<file path="src/rtl/mem_port_arbiter_if.sv">
// Handshake bundle between the three memory requesters, the arbiter and the memory block.
// The arbiter side is the slave; the requester and memory side is the master.
interface mem_port_arbiter_if #(
    parameter int AW = 16,
    parameter int DW = 16
) ();
    logic          d_req;
    logic          d_we;
    logic [AW-1:0] d_addr;
    logic [DW-1:0] d_wdata;
    logic          d_ack;
    logic          f_req;
    logic [AW-1:0] f_addr;
    logic          f_ack;
    logic          v_req;
    logic [AW-1:0] v_addr;
    logic          v_ack;
    logic [DW-1:0] rdata;
    logic [AW-1:0] mem_addr;
    logic          mem_we;
    logic [DW-1:0] mem_wdata;
    logic [DW-1:0] mem_rdata;
    logic          busy;
    logic [1:0]    gnt_id;

    modport slave (
        input  d_req, d_we, d_addr, d_wdata, f_req, f_addr, v_req, v_addr, mem_rdata,
        output d_ack, f_ack, v_ack, rdata, mem_addr, mem_we, mem_wdata, busy, gnt_id
    );

    modport master (
        output d_req, d_we, d_addr, d_wdata, f_req, f_addr, v_req, v_addr, mem_rdata,
        input  d_ack, f_ack, v_ack, rdata, mem_addr, mem_we, mem_wdata, busy, gnt_id
    );
endinterface

</file>
<file path="src/rtl/mem_port_arbiter.sv">
// Single-port memory arbiter: data > fetch > display, with a starvation boost for display.
// One access in flight; every output is registered.
module mem_port_arbiter #(
    parameter int AW         = 16,
    parameter int DW         = 16,
    parameter int RD_LAT     = 1,
    parameter int STARVE_MAX = 4
) (
    input logic               clk,
    input logic               reset,
    mem_port_arbiter_if.slave bus
);
    typedef enum logic [1:0] {IDLE, ACCESS, DONE} state_t;

    localparam logic [2:0] RD_LAT_C = 3'(RD_LAT);
    localparam logic [3:0] STARVE_C = 4'(STARVE_MAX);
    localparam logic [1:0] G_NONE   = 2'd0;
    localparam logic [1:0] G_DATA   = 2'd1;
    localparam logic [1:0] G_FETCH  = 2'd2;
    localparam logic [1:0] G_DISP   = 2'd3;

    state_t        state;
    logic [2:0]    lat_cnt;
    logic [3:0]    starve_cnt;
    logic          is_wr;
    logic [1:0]    gnt;
    logic [1:0]    win;
    logic          d_ack, f_ack, v_ack;
    logic          mem_we;
    logic [AW-1:0] mem_addr;
    logic [DW-1:0] mem_wdata;
    logic [DW-1:0] rdata;

    // The starvation boost overrides the fixed priority order.
    always_comb begin
        win = G_NONE;
        if (bus.v_req && (starve_cnt >= STARVE_C)) win = G_DISP;
        else if (bus.d_req)                         win = G_DATA;
        else if (bus.f_req)                         win = G_FETCH;
        else if (bus.v_req)                         win = G_DISP;
    end

    always_ff @(posedge clk or posedge reset) begin
        if (reset) begin
            state      <= IDLE;
            lat_cnt    <= 3'd0;
            starve_cnt <= 4'd0;
            is_wr      <= 1'b0;
            gnt        <= G_NONE;
            d_ack      <= 1'b0;
            f_ack      <= 1'b0;
            v_ack      <= 1'b0;
            mem_we     <= 1'b0;
            mem_addr   <= '0;
            mem_wdata  <= '0;
            rdata      <= '0;
        end else begin
            case (state)
                IDLE: begin
                    if (win == G_DISP)
                        starve_cnt <= 4'd0;
                    else if (bus.v_req && (starve_cnt != 4'hF))
                        starve_cnt <= starve_cnt + 4'd1;
                    if (win != G_NONE) begin
                        gnt     <= win;
                        lat_cnt <= 3'd0;
                        state   <= ACCESS;
                        case (win)
                            G_DATA: begin
                                mem_addr  <= bus.d_addr;
                                mem_wdata <= bus.d_wdata;
                                mem_we    <= bus.d_we;
                                is_wr     <= bus.d_we;
                            end
                            G_FETCH: begin
                                mem_addr <= bus.f_addr;
                                mem_we   <= 1'b0;
                                is_wr    <= 1'b0;
                            end
                            default: begin
                                mem_addr <= bus.v_addr;
                                mem_we   <= 1'b0;
                                is_wr    <= 1'b0;
                            end
                        endcase
                    end
                end
                ACCESS: begin
                    if (is_wr || (lat_cnt == RD_LAT_C)) begin
                        if (!is_wr) rdata <= bus.mem_rdata;
                        mem_we <= 1'b0;
                        d_ack  <= (gnt == G_DATA);
                        f_ack  <= (gnt == G_FETCH);
                        v_ack  <= (gnt == G_DISP);
                        state  <= DONE;
                    end else begin
                        lat_cnt <= lat_cnt + 3'd1;
                    end
                end
                DONE: begin
                    d_ack <= 1'b0;
                    f_ack <= 1'b0;
                    v_ack <= 1'b0;
                    state <= IDLE;
                end
                default: state <= IDLE;
            endcase
        end
    end

    assign bus.d_ack     = d_ack;
    assign bus.f_ack     = f_ack;
    assign bus.v_ack     = v_ack;
    assign bus.rdata     = rdata;
    assign bus.mem_addr  = mem_addr;
    assign bus.mem_we    = mem_we;
    assign bus.mem_wdata = mem_wdata;
    assign bus.busy      = (state != IDLE);
    assign bus.gnt_id    = gnt;
endmodule

</file>
<file path="src/flat_wrapper.sv">
// flat-port wrapper written by rule: the top's interface ports become plain ports
module mem_port_arbiter_flat 
#(
    parameter int AW         = 16,
    parameter int DW         = 16,
    parameter int RD_LAT     = 1,
    parameter int STARVE_MAX = 4
)
  (clk, reset, bus_d_req, bus_d_we, bus_d_addr, bus_d_wdata, bus_f_req, bus_f_addr, bus_v_req, bus_v_addr, bus_mem_rdata, bus_d_ack, bus_f_ack, bus_v_ack, bus_rdata, bus_mem_addr, bus_mem_we, bus_mem_wdata, bus_busy, bus_gnt_id);
  mem_port_arbiter_if #(.AW(AW), .DW(DW)) bus_i ();
  input logic clk;
  input logic reset;
  input wire logic [$bits(bus_i.d_req)-1:0] bus_d_req;
  input wire logic [$bits(bus_i.d_we)-1:0] bus_d_we;
  input wire logic [$bits(bus_i.d_addr)-1:0] bus_d_addr;
  input wire logic [$bits(bus_i.d_wdata)-1:0] bus_d_wdata;
  input wire logic [$bits(bus_i.f_req)-1:0] bus_f_req;
  input wire logic [$bits(bus_i.f_addr)-1:0] bus_f_addr;
  input wire logic [$bits(bus_i.v_req)-1:0] bus_v_req;
  input wire logic [$bits(bus_i.v_addr)-1:0] bus_v_addr;
  input wire logic [$bits(bus_i.mem_rdata)-1:0] bus_mem_rdata;
  output wire logic [$bits(bus_i.d_ack)-1:0] bus_d_ack;
  output wire logic [$bits(bus_i.f_ack)-1:0] bus_f_ack;
  output wire logic [$bits(bus_i.v_ack)-1:0] bus_v_ack;
  output wire logic [$bits(bus_i.rdata)-1:0] bus_rdata;
  output wire logic [$bits(bus_i.mem_addr)-1:0] bus_mem_addr;
  output wire logic [$bits(bus_i.mem_we)-1:0] bus_mem_we;
  output wire logic [$bits(bus_i.mem_wdata)-1:0] bus_mem_wdata;
  output wire logic [$bits(bus_i.busy)-1:0] bus_busy;
  output wire logic [$bits(bus_i.gnt_id)-1:0] bus_gnt_id;
  assign bus_i.d_req = bus_d_req;
  assign bus_i.d_we = bus_d_we;
  assign bus_i.d_addr = bus_d_addr;
  assign bus_i.d_wdata = bus_d_wdata;
  assign bus_i.f_req = bus_f_req;
  assign bus_i.f_addr = bus_f_addr;
  assign bus_i.v_req = bus_v_req;
  assign bus_i.v_addr = bus_v_addr;
  assign bus_i.mem_rdata = bus_mem_rdata;
  assign bus_d_ack = bus_i.d_ack;
  assign bus_f_ack = bus_i.f_ack;
  assign bus_v_ack = bus_i.v_ack;
  assign bus_rdata = bus_i.rdata;
  assign bus_mem_addr = bus_i.mem_addr;
  assign bus_mem_we = bus_i.mem_we;
  assign bus_mem_wdata = bus_i.mem_wdata;
  assign bus_busy = bus_i.busy;
  assign bus_gnt_id = bus_i.gnt_id;
  mem_port_arbiter #(.AW(AW), .DW(DW), .RD_LAT(RD_LAT), .STARVE_MAX(STARVE_MAX)) u_core (.clk(clk), .reset(reset), .bus(bus_i));
endmodule
</file>
<file path="config.mk">
export PLATFORM = asap7
export DESIGN_NAME = mem_port_arbiter_flat
export DESIGN_NICKNAME = d
export VERILOG_FILES = /design/src/rtl/mem_port_arbiter_if.sv /design/src/rtl/mem_port_arbiter.sv /design/src/flat_wrapper.sv
export SDC_FILE = /design/constraint.sdc
export NUM_CORES = 1
export LEC_CHECK = 0
export ABC_AREA = 0
export CAP_MARGIN = 10
export CORE_UTILIZATION = 55
export CORNER = TC
export CTS_BUF_LIST = BUFx4_ASAP7_75t_R BUFx8_ASAP7_75t_R
export CTS_CLUSTER_DIAMETER = 20
export CTS_CLUSTER_SIZE = 8
export DETAILED_ROUTE_END_ITERATION = 6
export DONT_BUFFER_PORTS = 1
export GPL_ROUTABILITY_DRIVEN = 0
export PLACE_DENSITY = 0.85
export SLEW_MARGIN = 20
export SYNTH_ARGS = -nofsm -noshare
export SYNTH_HDL_FRONTEND = slang
export SYNTH_SLANG_ARGS = --single-unit
</file>
<file path="constraint.sdc">
# times in ps, capacitances in fF
create_clock -name clk -period 230 [get_ports clk]
set_input_delay 34.5 -clock clk [delete_from_list [all_inputs] [get_ports clk]]
set_output_delay 34.5 -clock clk [all_outputs]
set_load 0.5 [all_outputs]
</file>
== Word level (Yosys, flattened, before mapping) ==
Cells that the tools add are included.

* Word-level logic and storage cells: 69
* Register bits: 64
* Output and inout port bits: 55
* Input bits: 86

* Bitwise operators: 1
* Muxes and demuxes: 23
* Add/subtract/negate cells: 2
* Order comparisons: 1
* Reduce and logical (&&, ||, !) cells: 17
* Eq/ne operators: 13

{| class="wikitable"
|+ Operators with widths
! cell !! number
|-
| one-hot mux 16 bit (2 select lines) || 1
|-
| 2-to-1 mux 2 bit || 6
|-
| AND reduction 3 bit || 4
|-
| == test 2 bit, second input constant || 5
|-
| nonzero test 2 bit || 5
|-
| 2-to-1 mux 4 bit || 2
|-
| one-hot mux 1 bit (2 select lines) || 4
|-
| AND reduction 2 bit || 4
|-
| == test 2 x 1 -> 1 bit, second input constant || 3
|-
| 2-to-1 mux 1 bit || 6
|-
| 2-to-1 mux 3 bit || 2
|-
| one-hot mux 3 bit (2 select lines) || 1
|-
| adder 4 x 1 -> 4 bit, second input constant || 1
|-
| >= comparator 4 x 3 -> 1 bit, second input constant || 1
|-
| inequality test 2 x 1 -> 1 bit, second input constant || 2
|-
| inequality test 4 bit, second input constant || 1
|-
| one-hot mux 2 bit (2 select lines) || 1
|-
| adder 3 x 1 -> 3 bit, second input constant || 1
|-
| == test 3 x 1 -> 1 bit, second input constant || 1
|-
| logical AND 1 bit || 2
|-
| zero test 2 bit || 1
|-
| inequality test 2 bit, second input constant || 1
|-
| logical OR 1 bit || 1
|-
| NOT 1 bit || 1
|}

== Logic depth before layout (Yosys ltp) ==
Gate-level depths: netlist (run 1).

* Word-level depth: 8
* Gate-level depth with buffers: 6
* Gate-level depth less buffers: 5

== Worst setup path after synthesis (run 1) ==
OpenSTA, ideal clock, no wires.

* Kind: register to register
* Start: register u_core.state[0]
* End: register u_core.lat_cnt[0]
* Clock period less this slack: 245.2 ps
* Setup slack: -15.2 ps
* Arrival: 226.0 ps
* Cell stages (with the launch flop): 6
* Buffers on the path: 1
* Required time: 210.8 ps
* Library setup time: 19.2 ps
* Cell sequence: DFFASRHQNx1 > INVx1 > AND3x1 > BUFx3 > AND5x1 > AO21x1

* Longest elaborated chain between the ends: 3
* Elaborated cells on any way between the ends: 7
* Classes of those cells: eq/ne (3); mux (1); reduce/logical (3)

{| class="wikitable"
|+ RTL lines
! item !! RTL line !! source
|-
| start, declared || mem_port_arbiter.sv:22 || <nowiki>state_t state;</nowiki>
|-
| start signal, assigned || mem_port_arbiter.sv:45 || <nowiki>state <= IDLE;</nowiki>
|-
| start signal, assigned || mem_port_arbiter.sv:67 || <nowiki>state <= ACCESS;</nowiki>
|-
| start signal, assigned || mem_port_arbiter.sv:95 || <nowiki>state <= DONE;</nowiki>
|-
| == test 2 x 1 -> 1 bit or zero test 2 bit (tied branches) || mem_port_arbiter.sv:58 || <nowiki>case (state)</nowiki>
|-
| inequality test 2 bit (no line) (tied with other cells) || -- ||
|-
| AND reduction 3 bit (no line) || -- ||
|-
| end signal, assigned || mem_port_arbiter.sv:97 || <nowiki>lat_cnt <= lat_cnt + 3'd1;</nowiki>
|-
| end, declared || mem_port_arbiter.sv:23 || <nowiki>logic [2:0] lat_cnt;</nowiki>
|}

Several ways; a longest one is shown, not always the timed one.
A chain may end at the register's enable or synchronous reset.

== Worst setup path after layout (run 1) ==
* Start: register u_core.state[1]
* End: register u_core.rdata[1] (netlist: u_core.bus.rdata[1])

* Longest elaborated chain between the ends: 2

{| class="wikitable"
|+ RTL lines
! item !! RTL line !! source
|-
| == test 2 x 1 -> 1 bit || mem_port_arbiter.sv:58 ||
|-
| AND reduction 3 bit (no line) || -- ||
|-
| end signal, assigned || mem_port_arbiter.sv:90 || <nowiki>if (!is_wr) rdata <= bus.mem_rdata;</nowiki>
|-
| end, declared || mem_port_arbiter.sv:32 || <nowiki>logic [DW-1:0] rdata;</nowiki>
|}

Every way passes these cells.

==> results.sh, run 1 <==
export IMPL_status="finished, final reports clean"
export IMPL_cts_sinks=64
export IMPL_hold_path_depth=3
export IMPL_ant_nets=0
export IMPL_drtPass1Iterations=5
export IMPL_yosys_area_top_type="DFFASRHQNx1"
export IMPL_reg2reg_to="u_core.bus.rdata[1]"
export IMPL_gr_usage_all_layers=0.1016
export IMPL_drtIter0Drc=90
export IMPL_rrSetupSlack_ps=2
export IMPL_cts_root_buf="BUFx4"
export IMPL_viasPerCell=6.639
export IMPL_numCtsBuffers=9
export IMPL_max_cap_viol_count=0
export IMPL_ios=141
export IMPL_portBuffers=0
export IMPL_finalSetupViolCount=0
export IMPL_synth_cell_types=27
export IMPL_drc=0
export IMPL_path_class="flop to flop"
export IMPL_cp_arrival_ps=272
export IMPL_dp_final_hpwl_um=703.5
export IMPL_critPathMaxFanout=16
export IMPL_drive_gt1_frac=0.4217
export IMPL_grt_pass1_vias=3454
export IMPL_grt_pass1_wl_mm=1.625
export IMPL_r2r_start="u_core.state[1]"
export IMPL_slew_headroom=0.6399
export IMPL_post_route_period_util=0.9926
export IMPL_synthesis_area_um2=46.31
export IMPL_startpoint_type="flop"
export IMPL_wl_per_cell_um=1.938
export IMPL_via_count=3618
export IMPL_grt_ovfl_total=0
export IMPL_yosys_warnings=1
export IMPL_synth_top_cell_area_share=0.5239
export IMPL_clk_latency_ps=62
export IMPL_postSynthAreaPerCell_um2=0.1475
export IMPL_critPathRequiredTime_ps=274
export IMPL_r2r_cells=5
export IMPL_slowest_stage="DFFASRHQNx1"
export IMPL_start_util=0.5695
export IMPL_syn_to_final_growth_pct=29.22
export IMPL_netlist_instances=314
export IMPL_max_vdd_ir_drop_mv=7.189
export IMPL_grt_max_degree=65
export IMPL_clk_pin_slew_ps=21
export IMPL_critPathMaxStageDelay_ps=73
export IMPL_power_density_nw_per_um2=28290
export IMPL_core_um2=81.31
export IMPL_worst_pin_slew_ps=115.2
export IMPL_leakagePower_nw=39.71
export IMPL_worstPathCellList="BUFx3, AND3x4, NAND2x1, BUFx6f, OA21x2"
export IMPL_rsz0062_at_grt="yes"
export IMPL_hold_path_end="u_core.starve_cnt[3]"
export IMPL_fin_nets=560
export IMPL_finClkSkew_ps=4.270
export IMPL_ys_top_cells_by_area="DFFASRHQNx1, OA21x2, NAND2x1"
export IMPL_routed_wl_mm=1.056
export IMPL_max_clock_freq_ghz=4.380
export IMPL_cts_tree="done"
export IMPL_rows=33
export IMPL_maxSlewViolCount=0
export IMPL_worstHoldStart="bus_v_req"
export IMPL_fin_util=0.7359
export IMPL_synth_seq_cells=64
export IMPL_die_h_um=11.18
export IMPL_endpoint_kind="flop"
export IMPL_pre_cts_slack_ps=1.834
export IMPL_fin_crit_ps=228.3
export IMPL_tns_ps=0
export IMPL_min_path_type="input pin to flop"
export IMPL_die_x_um=11.18
export IMPL_insertedDiodeCount=0
export IMPL_hold_viol=0
export IMPL_fin_ws_ps=1.713
export IMPL_seq_area_frac_synth=0.5239
export IMPL_cts_buffer_depth=2
export IMPL_htree_levels=3
export IMPL_dieArea_um2=124.9
## final cells by class
cell class | count | area (um^2)
inverter | 69 | 3.120
clock buffer | 14 | 1.648
timing repair buffer | 100 | 8.034
multi-input combinational | 166 | 17.90
tie | 64 | 2.799
clock inverter | 2 | 0.1458
sequential | 64 | 24.26
tap | 66 | 1.925
fill | 390 | 21.48
## how the worst max path moves through the flow
stage | start | cells after the start | end | slack, ps
2_1_floorplan | u_core.state[0] | 5 | u_core.lat_cnt[0] | -1
3_3_place_gp | u_core.state[0] | 5 | u_core.bus.mem_wdata[6] | 4
3_5_place_dp | u_core.state[0] | 5 | u_core.bus.mem_wdata[6] | 2
4_1_cts | u_core.starve_cnt[2] | 4 | u_core.bus.mem_addr[15] | 1
5_1_grt | u_core.state[0] | 5 | u_core.bus.mem_wdata[9] | -5
6_report | u_core.state[1] | 5 | u_core.bus.rdata[1] | 2
## power breakdown
group / internal, W / total, W / switching (W)
combinational: 0.000416 / 0.000788 / 0.000372
clock: 0.000132 / 0.000247 / 0.000115
sequential: 0.000557 / 0.000658 / 0.000100
## registers in the layout (all words and copies together) (netlist names)
register              count
u_core.bus.d_ack          1
u_core.bus.f_ack          1
u_core.bus.gnt_id         2
u_core.bus.mem_addr      16
u_core.bus.mem_wdata     16
u_core.bus.mem_we         1
u_core.bus.rdata         16
u_core.bus.v_ack          1
u_core.is_wr              1
u_core.lat_cnt            3
u_core.starve_cnt         4
u_core.state              2
## repair_timing
action	4_1_cts	5_1_grt
hold endpoints to repair	101	9
cloned	0	1
hold buffers	72	9
gates resized for setup	0	1
setup endpoints to repair	23	47
setup buffers	1	4
pin swaps	0	2
## routing by layer
metal  global-route usage  wire [um]  up-vias
M5                0.04383         75        0
M2                 0.1992        319     1893
M6                      0          0        0
M1                      -          -     1311
M3                 0.2104        516      314
M7                      0          0        -
M4                0.04643        144      100
## cell usage in the layout, fill, tap and decap left out, types with 4 or more instances in the layout
cell type    instances
BUFx2               81
TIEHIx1             64
INVx2                4
INVx1               65
AND3x1               4
AO222x2             16
BUFx6f               8
BUFx3               11
BUFx4               11
DFFASRHQNx1         64
OA21x2              52
AO21x1              26
OAI21x1              6
NAND2x1             35
## kinds of logic after synthesis
group                  after synthesis  share of synthesized area
AOI/OAI and AO/OA                  110                     0.2711
and+or+nand+nor                     55                     0.1089
buffers and inverters               84                    0.09509
other                                1                  0.0009446
DFF                                 64                     0.5239
## worst max-delay path, delay by kind of cell, from the launching register on
| family | cells | cell delay (ps) |
|---|---|---|
| AND/OR/NAND/NOR | 2 | 51 |
| buffers and inverters | 2 | 58 |
| flip-flops | 1 | 73 |
| AO/OA/AOI/OAI | 1 | 24 |
## cell usage after synthesis
cell type	count
INVx1	68
DFFASRHQNx1	64
OA21x2	52
NAND2x1	36
AO21x1	26
AO222x2	16
BUFx2	7
AND3x1	6
BUFx3	6
OAI21x1	6
AND4x1	3
OR4x1	3
AND2x4	2
AOI21x1	2
BUFx6f	2
OA211x2	2
OR2x2	2
OR3x1	2
AND5x1	1
AO211x2	1
AO32x1	1
AO33x2	1
AOI22x1	1
INVx5	1
OA22x2	1
OA31x2	1
TIEHIx1	1
## stage by stage
step / power (W) / hold slack (ps) / instances / area [um^2]
floorplan: 0.001294 / 44.59 / 377 / 49.22
global placement: 0.001381 / 31.57 / 442 / 51.47
detailed placement: 0.001395 / 32.03 / 442 / 51.47
CTS: 0.001666 / 0.4766 / 531 / 58.60
global route: 0.001753 / -0.4936 / 545 / 59.84
finish: 0.001692 / 1.607 / 545 / 59.84
Note: power is estimated with default switching activity, not from simulation.
==> inputs of run 2 (changes only) <==
--- a/config.mk
+++ b/config.mk
@@ -16,5 +16,5 @@
 export DONT_BUFFER_PORTS = 1
 export GPL_ROUTABILITY_DRIVEN = 0
-export PLACE_DENSITY = 0.85
+export PLACE_DENSITY_LB_ADDON = 0.1
 export SLEW_MARGIN = 20
 export SYNTH_ARGS = -nofsm -noshare
==> constraint.sdc (replaced) <==
# times in ps, capacitances in fF
create_clock -name clk -period 230 [get_ports clk]
set_input_delay 23 -clock clk [delete_from_list [all_inputs] [get_ports clk]]
set_output_delay 23 -clock clk [all_outputs]
set_load 0.5 [all_outputs]
==> run 2 against run 1 <==
Net effect:
- die area stayed put
- non-clock buffer count is 75 higher
- first-iteration DRC count is 63% higher
- clock power is 10% lower
- count of clock-buffer cells in the layout is 3 lower
- worst setup slack worse by 1.6 ps
- fmax is 0.70% lower
- sequential share of layout area is 3.5 points lower
- total power is 1.0% higher
- routed wire length is 16% higher
- combinational power is 5.2% higher
==> results.sh, run 2 (synthesis results as in run 1) <==
export IMPL_grt_max_degree=65
export IMPL_gr_usage_all_layers=0.1095
export IMPL_critPathRequiredTime_ps=274
export IMPL_portBuffers=0
export IMPL_top_regs="u_core.bus.mem_addr x16, u_core.bus.mem_wdata x16, u_core.bus.rdata x16"
export IMPL_post_route_period_util=0.9996
export IMPL_viasPerCell=6.480
export IMPL_die_h_um=11.18
export IMPL_cts_sinks=64
export IMPL_grt_pass1_vias=3639
export IMPL_cts_root_buf="BUFx4"
export IMPL_final_cells=621
export IMPL_final_common_cell="BUFx2"
export IMPL_syn_to_final_growth_pct=41.31
export IMPL_critPathMaxFanout=8
export IMPL_die_x_um=11.18
export IMPL_finalSetupViolCount=0
export IMPL_cts_buffer_depth=2
export IMPL_power_density_nw_per_um2=26130
export IMPL_ff_latch_area_um2=24.26
export IMPL_tns_ps=0
export IMPL_drive_gt1_frac=0.5027
export IMPL_dp_final_hpwl_um=708
export IMPL_multi_input_area_um2=18.11
export IMPL_fillers=326
export IMPL_insertedDiodeCount=0
export IMPL_max_vdd_ir_drop_mv=8.043
export IMPL_drtPass1Iterations=4
export IMPL_ant_nets=0
export IMPL_dieArea_um2=124.9
export IMPL_rsz0062_at_grt="yes"
export IMPL_core_um2=81.31
export IMPL_clk_latency_ps=62
export IMPL_max_clock_freq_ghz=4.350
export IMPL_hold_viol=0
export IMPL_maxSlewViolCount=0
export IMPL_path_class="flop to flop"
export IMPL_place_inst=442
export IMPL_startpoint="u_core.state[0]"
export IMPL_layout_common_cells="BUFx2, INVx1, DFFASRHQNx1, TIEHIx1, OA21x2"
export IMPL_power_w=0.001710
export IMPL_worst_pin_slew_ps=122.2
export IMPL_endpoint_kind="flop"
export IMPL_start_util=0.5695
export IMPL_cts_tree="done"
export IMPL_drtIter0Drc=147
export IMPL_finClkSkew_ps=4.313
export IMPL_clk_pin_slew_ps=21
export IMPL_grt_ovfl_total=0
export IMPL_fin_nets=636
export IMPL_fin_crit_ps=229.9
export IMPL_htree_levels=3
export IMPL_wl_per_cell_um=1.979
export IMPL_numCtsBuffers=9
export IMPL_slew_headroom=0.6181
export IMPL_startpoint_type="flop"
export IMPL_drc=0
export IMPL_status="finished, final reports clean"
export IMPL_grt_pass1_wl_mm=1.727
export IMPL_routed_wl_mm=1.229
export IMPL_max_cap_viol_count=0
export IMPL_rows=33
export IMPL_min_path_type="input pin to async pin"
export IMPL_r2r_start="u_core.state[0]"
export IMPL_via_count=4024
export IMPL_ios=141
export IMPL_cp_arrival_ps=274
export IMPL_leakagePower_nw=45.02
run 2: path summary, 6_finish.rpt:
check,slack (ps),to,depth (start not counted)
worst max-delay path,0.1,u_core.bus.rdata[15],5
worst min-delay path,4,u_core.bus.rdata[15],4
worst max register to register,0.1,u_core.bus.rdata[15],5
worst min register to register,62,u_core.starve_cnt[2],1
max in group asynchronous,184,u_core.bus.mem_addr[1],4
min in group clk,6,u_core.bus.mem_we,3
run 2: through the flow:
stage / hold slack [ps] / worst slack (ps) / instance area (um^2) / util
floorplan: 33.09 / -1.455 / 49.22 / -
global placement: 20.16 / 2.706 / 51.53 / 0.6337
detailed placement: 20.39 / 0.9784 / 51.53 / 0.6337
CTS: -17.07 / 1.934 / 60.97 / 0.7499
global route: 2.125 / -4.996 / 65.44 / 0.8047
finish: 3.939 / 0.09551 / 65.44 / 0.8047
run 2: layer usage:
| metal | up-vias | share of wire | global-route usage | wire length (um) |
|---|---|---|---|---|
| M7 | - | 0 | 0 | 0 |
| M6 | 0 | 0 | 0 | 0 |
| M5 | 0 | 0.078 | 0.05226 | 96 |
| M4 | 94 | 0.14 | 0.05130 | 172 |
| M3 | 361 | 0.48 | 0.2092 | 587 |
| M2 | 2104 | 0.30 | 0.2303 | 372 |
| M1 | 1465 | - | - | - |
run 2: area by class of cell:
type | count | area share
Clock buffer | 11 | 0.01827
Clock inverter | 5 | 0.005793
Inverter | 69 | 0.04791
Multi-Input combinational cell | 167 | 0.2767
Sequential cell | 64 | 0.3708
Tap cell | 66 | 0.02941
Tie cell | 64 | 0.04278
Timing Repair Buffer | 175 | 0.2083
run 2: power by group:
group | internal [W] | switching [W]
Sequential | 0.000557 | 0.000102
Clock | 0.000101 | 0.000121
Combinational | 0.000436 | 0.000393
run 2: worst max-delay path: stages (launching register included):
cell and delay (ps):
DFFASRHQNx1 81, INVx2 24, AND3x4 40, BUFx6f 24
AO21x1 19, OA21x2 22
run 2: timing repair:
| item | CTS | global route |
|---|---|---|
| pin swaps | 3 | 0 |
| hold endpoints to repair | 121 | 27 |
| gates cloned | 2 | 2 |
| hold buffers | 102 | 53 |
| resized for setup | 1 | 6 |
| setup buffers | 2 | 2 |
| setup endpoints to repair | 22 | 47 |
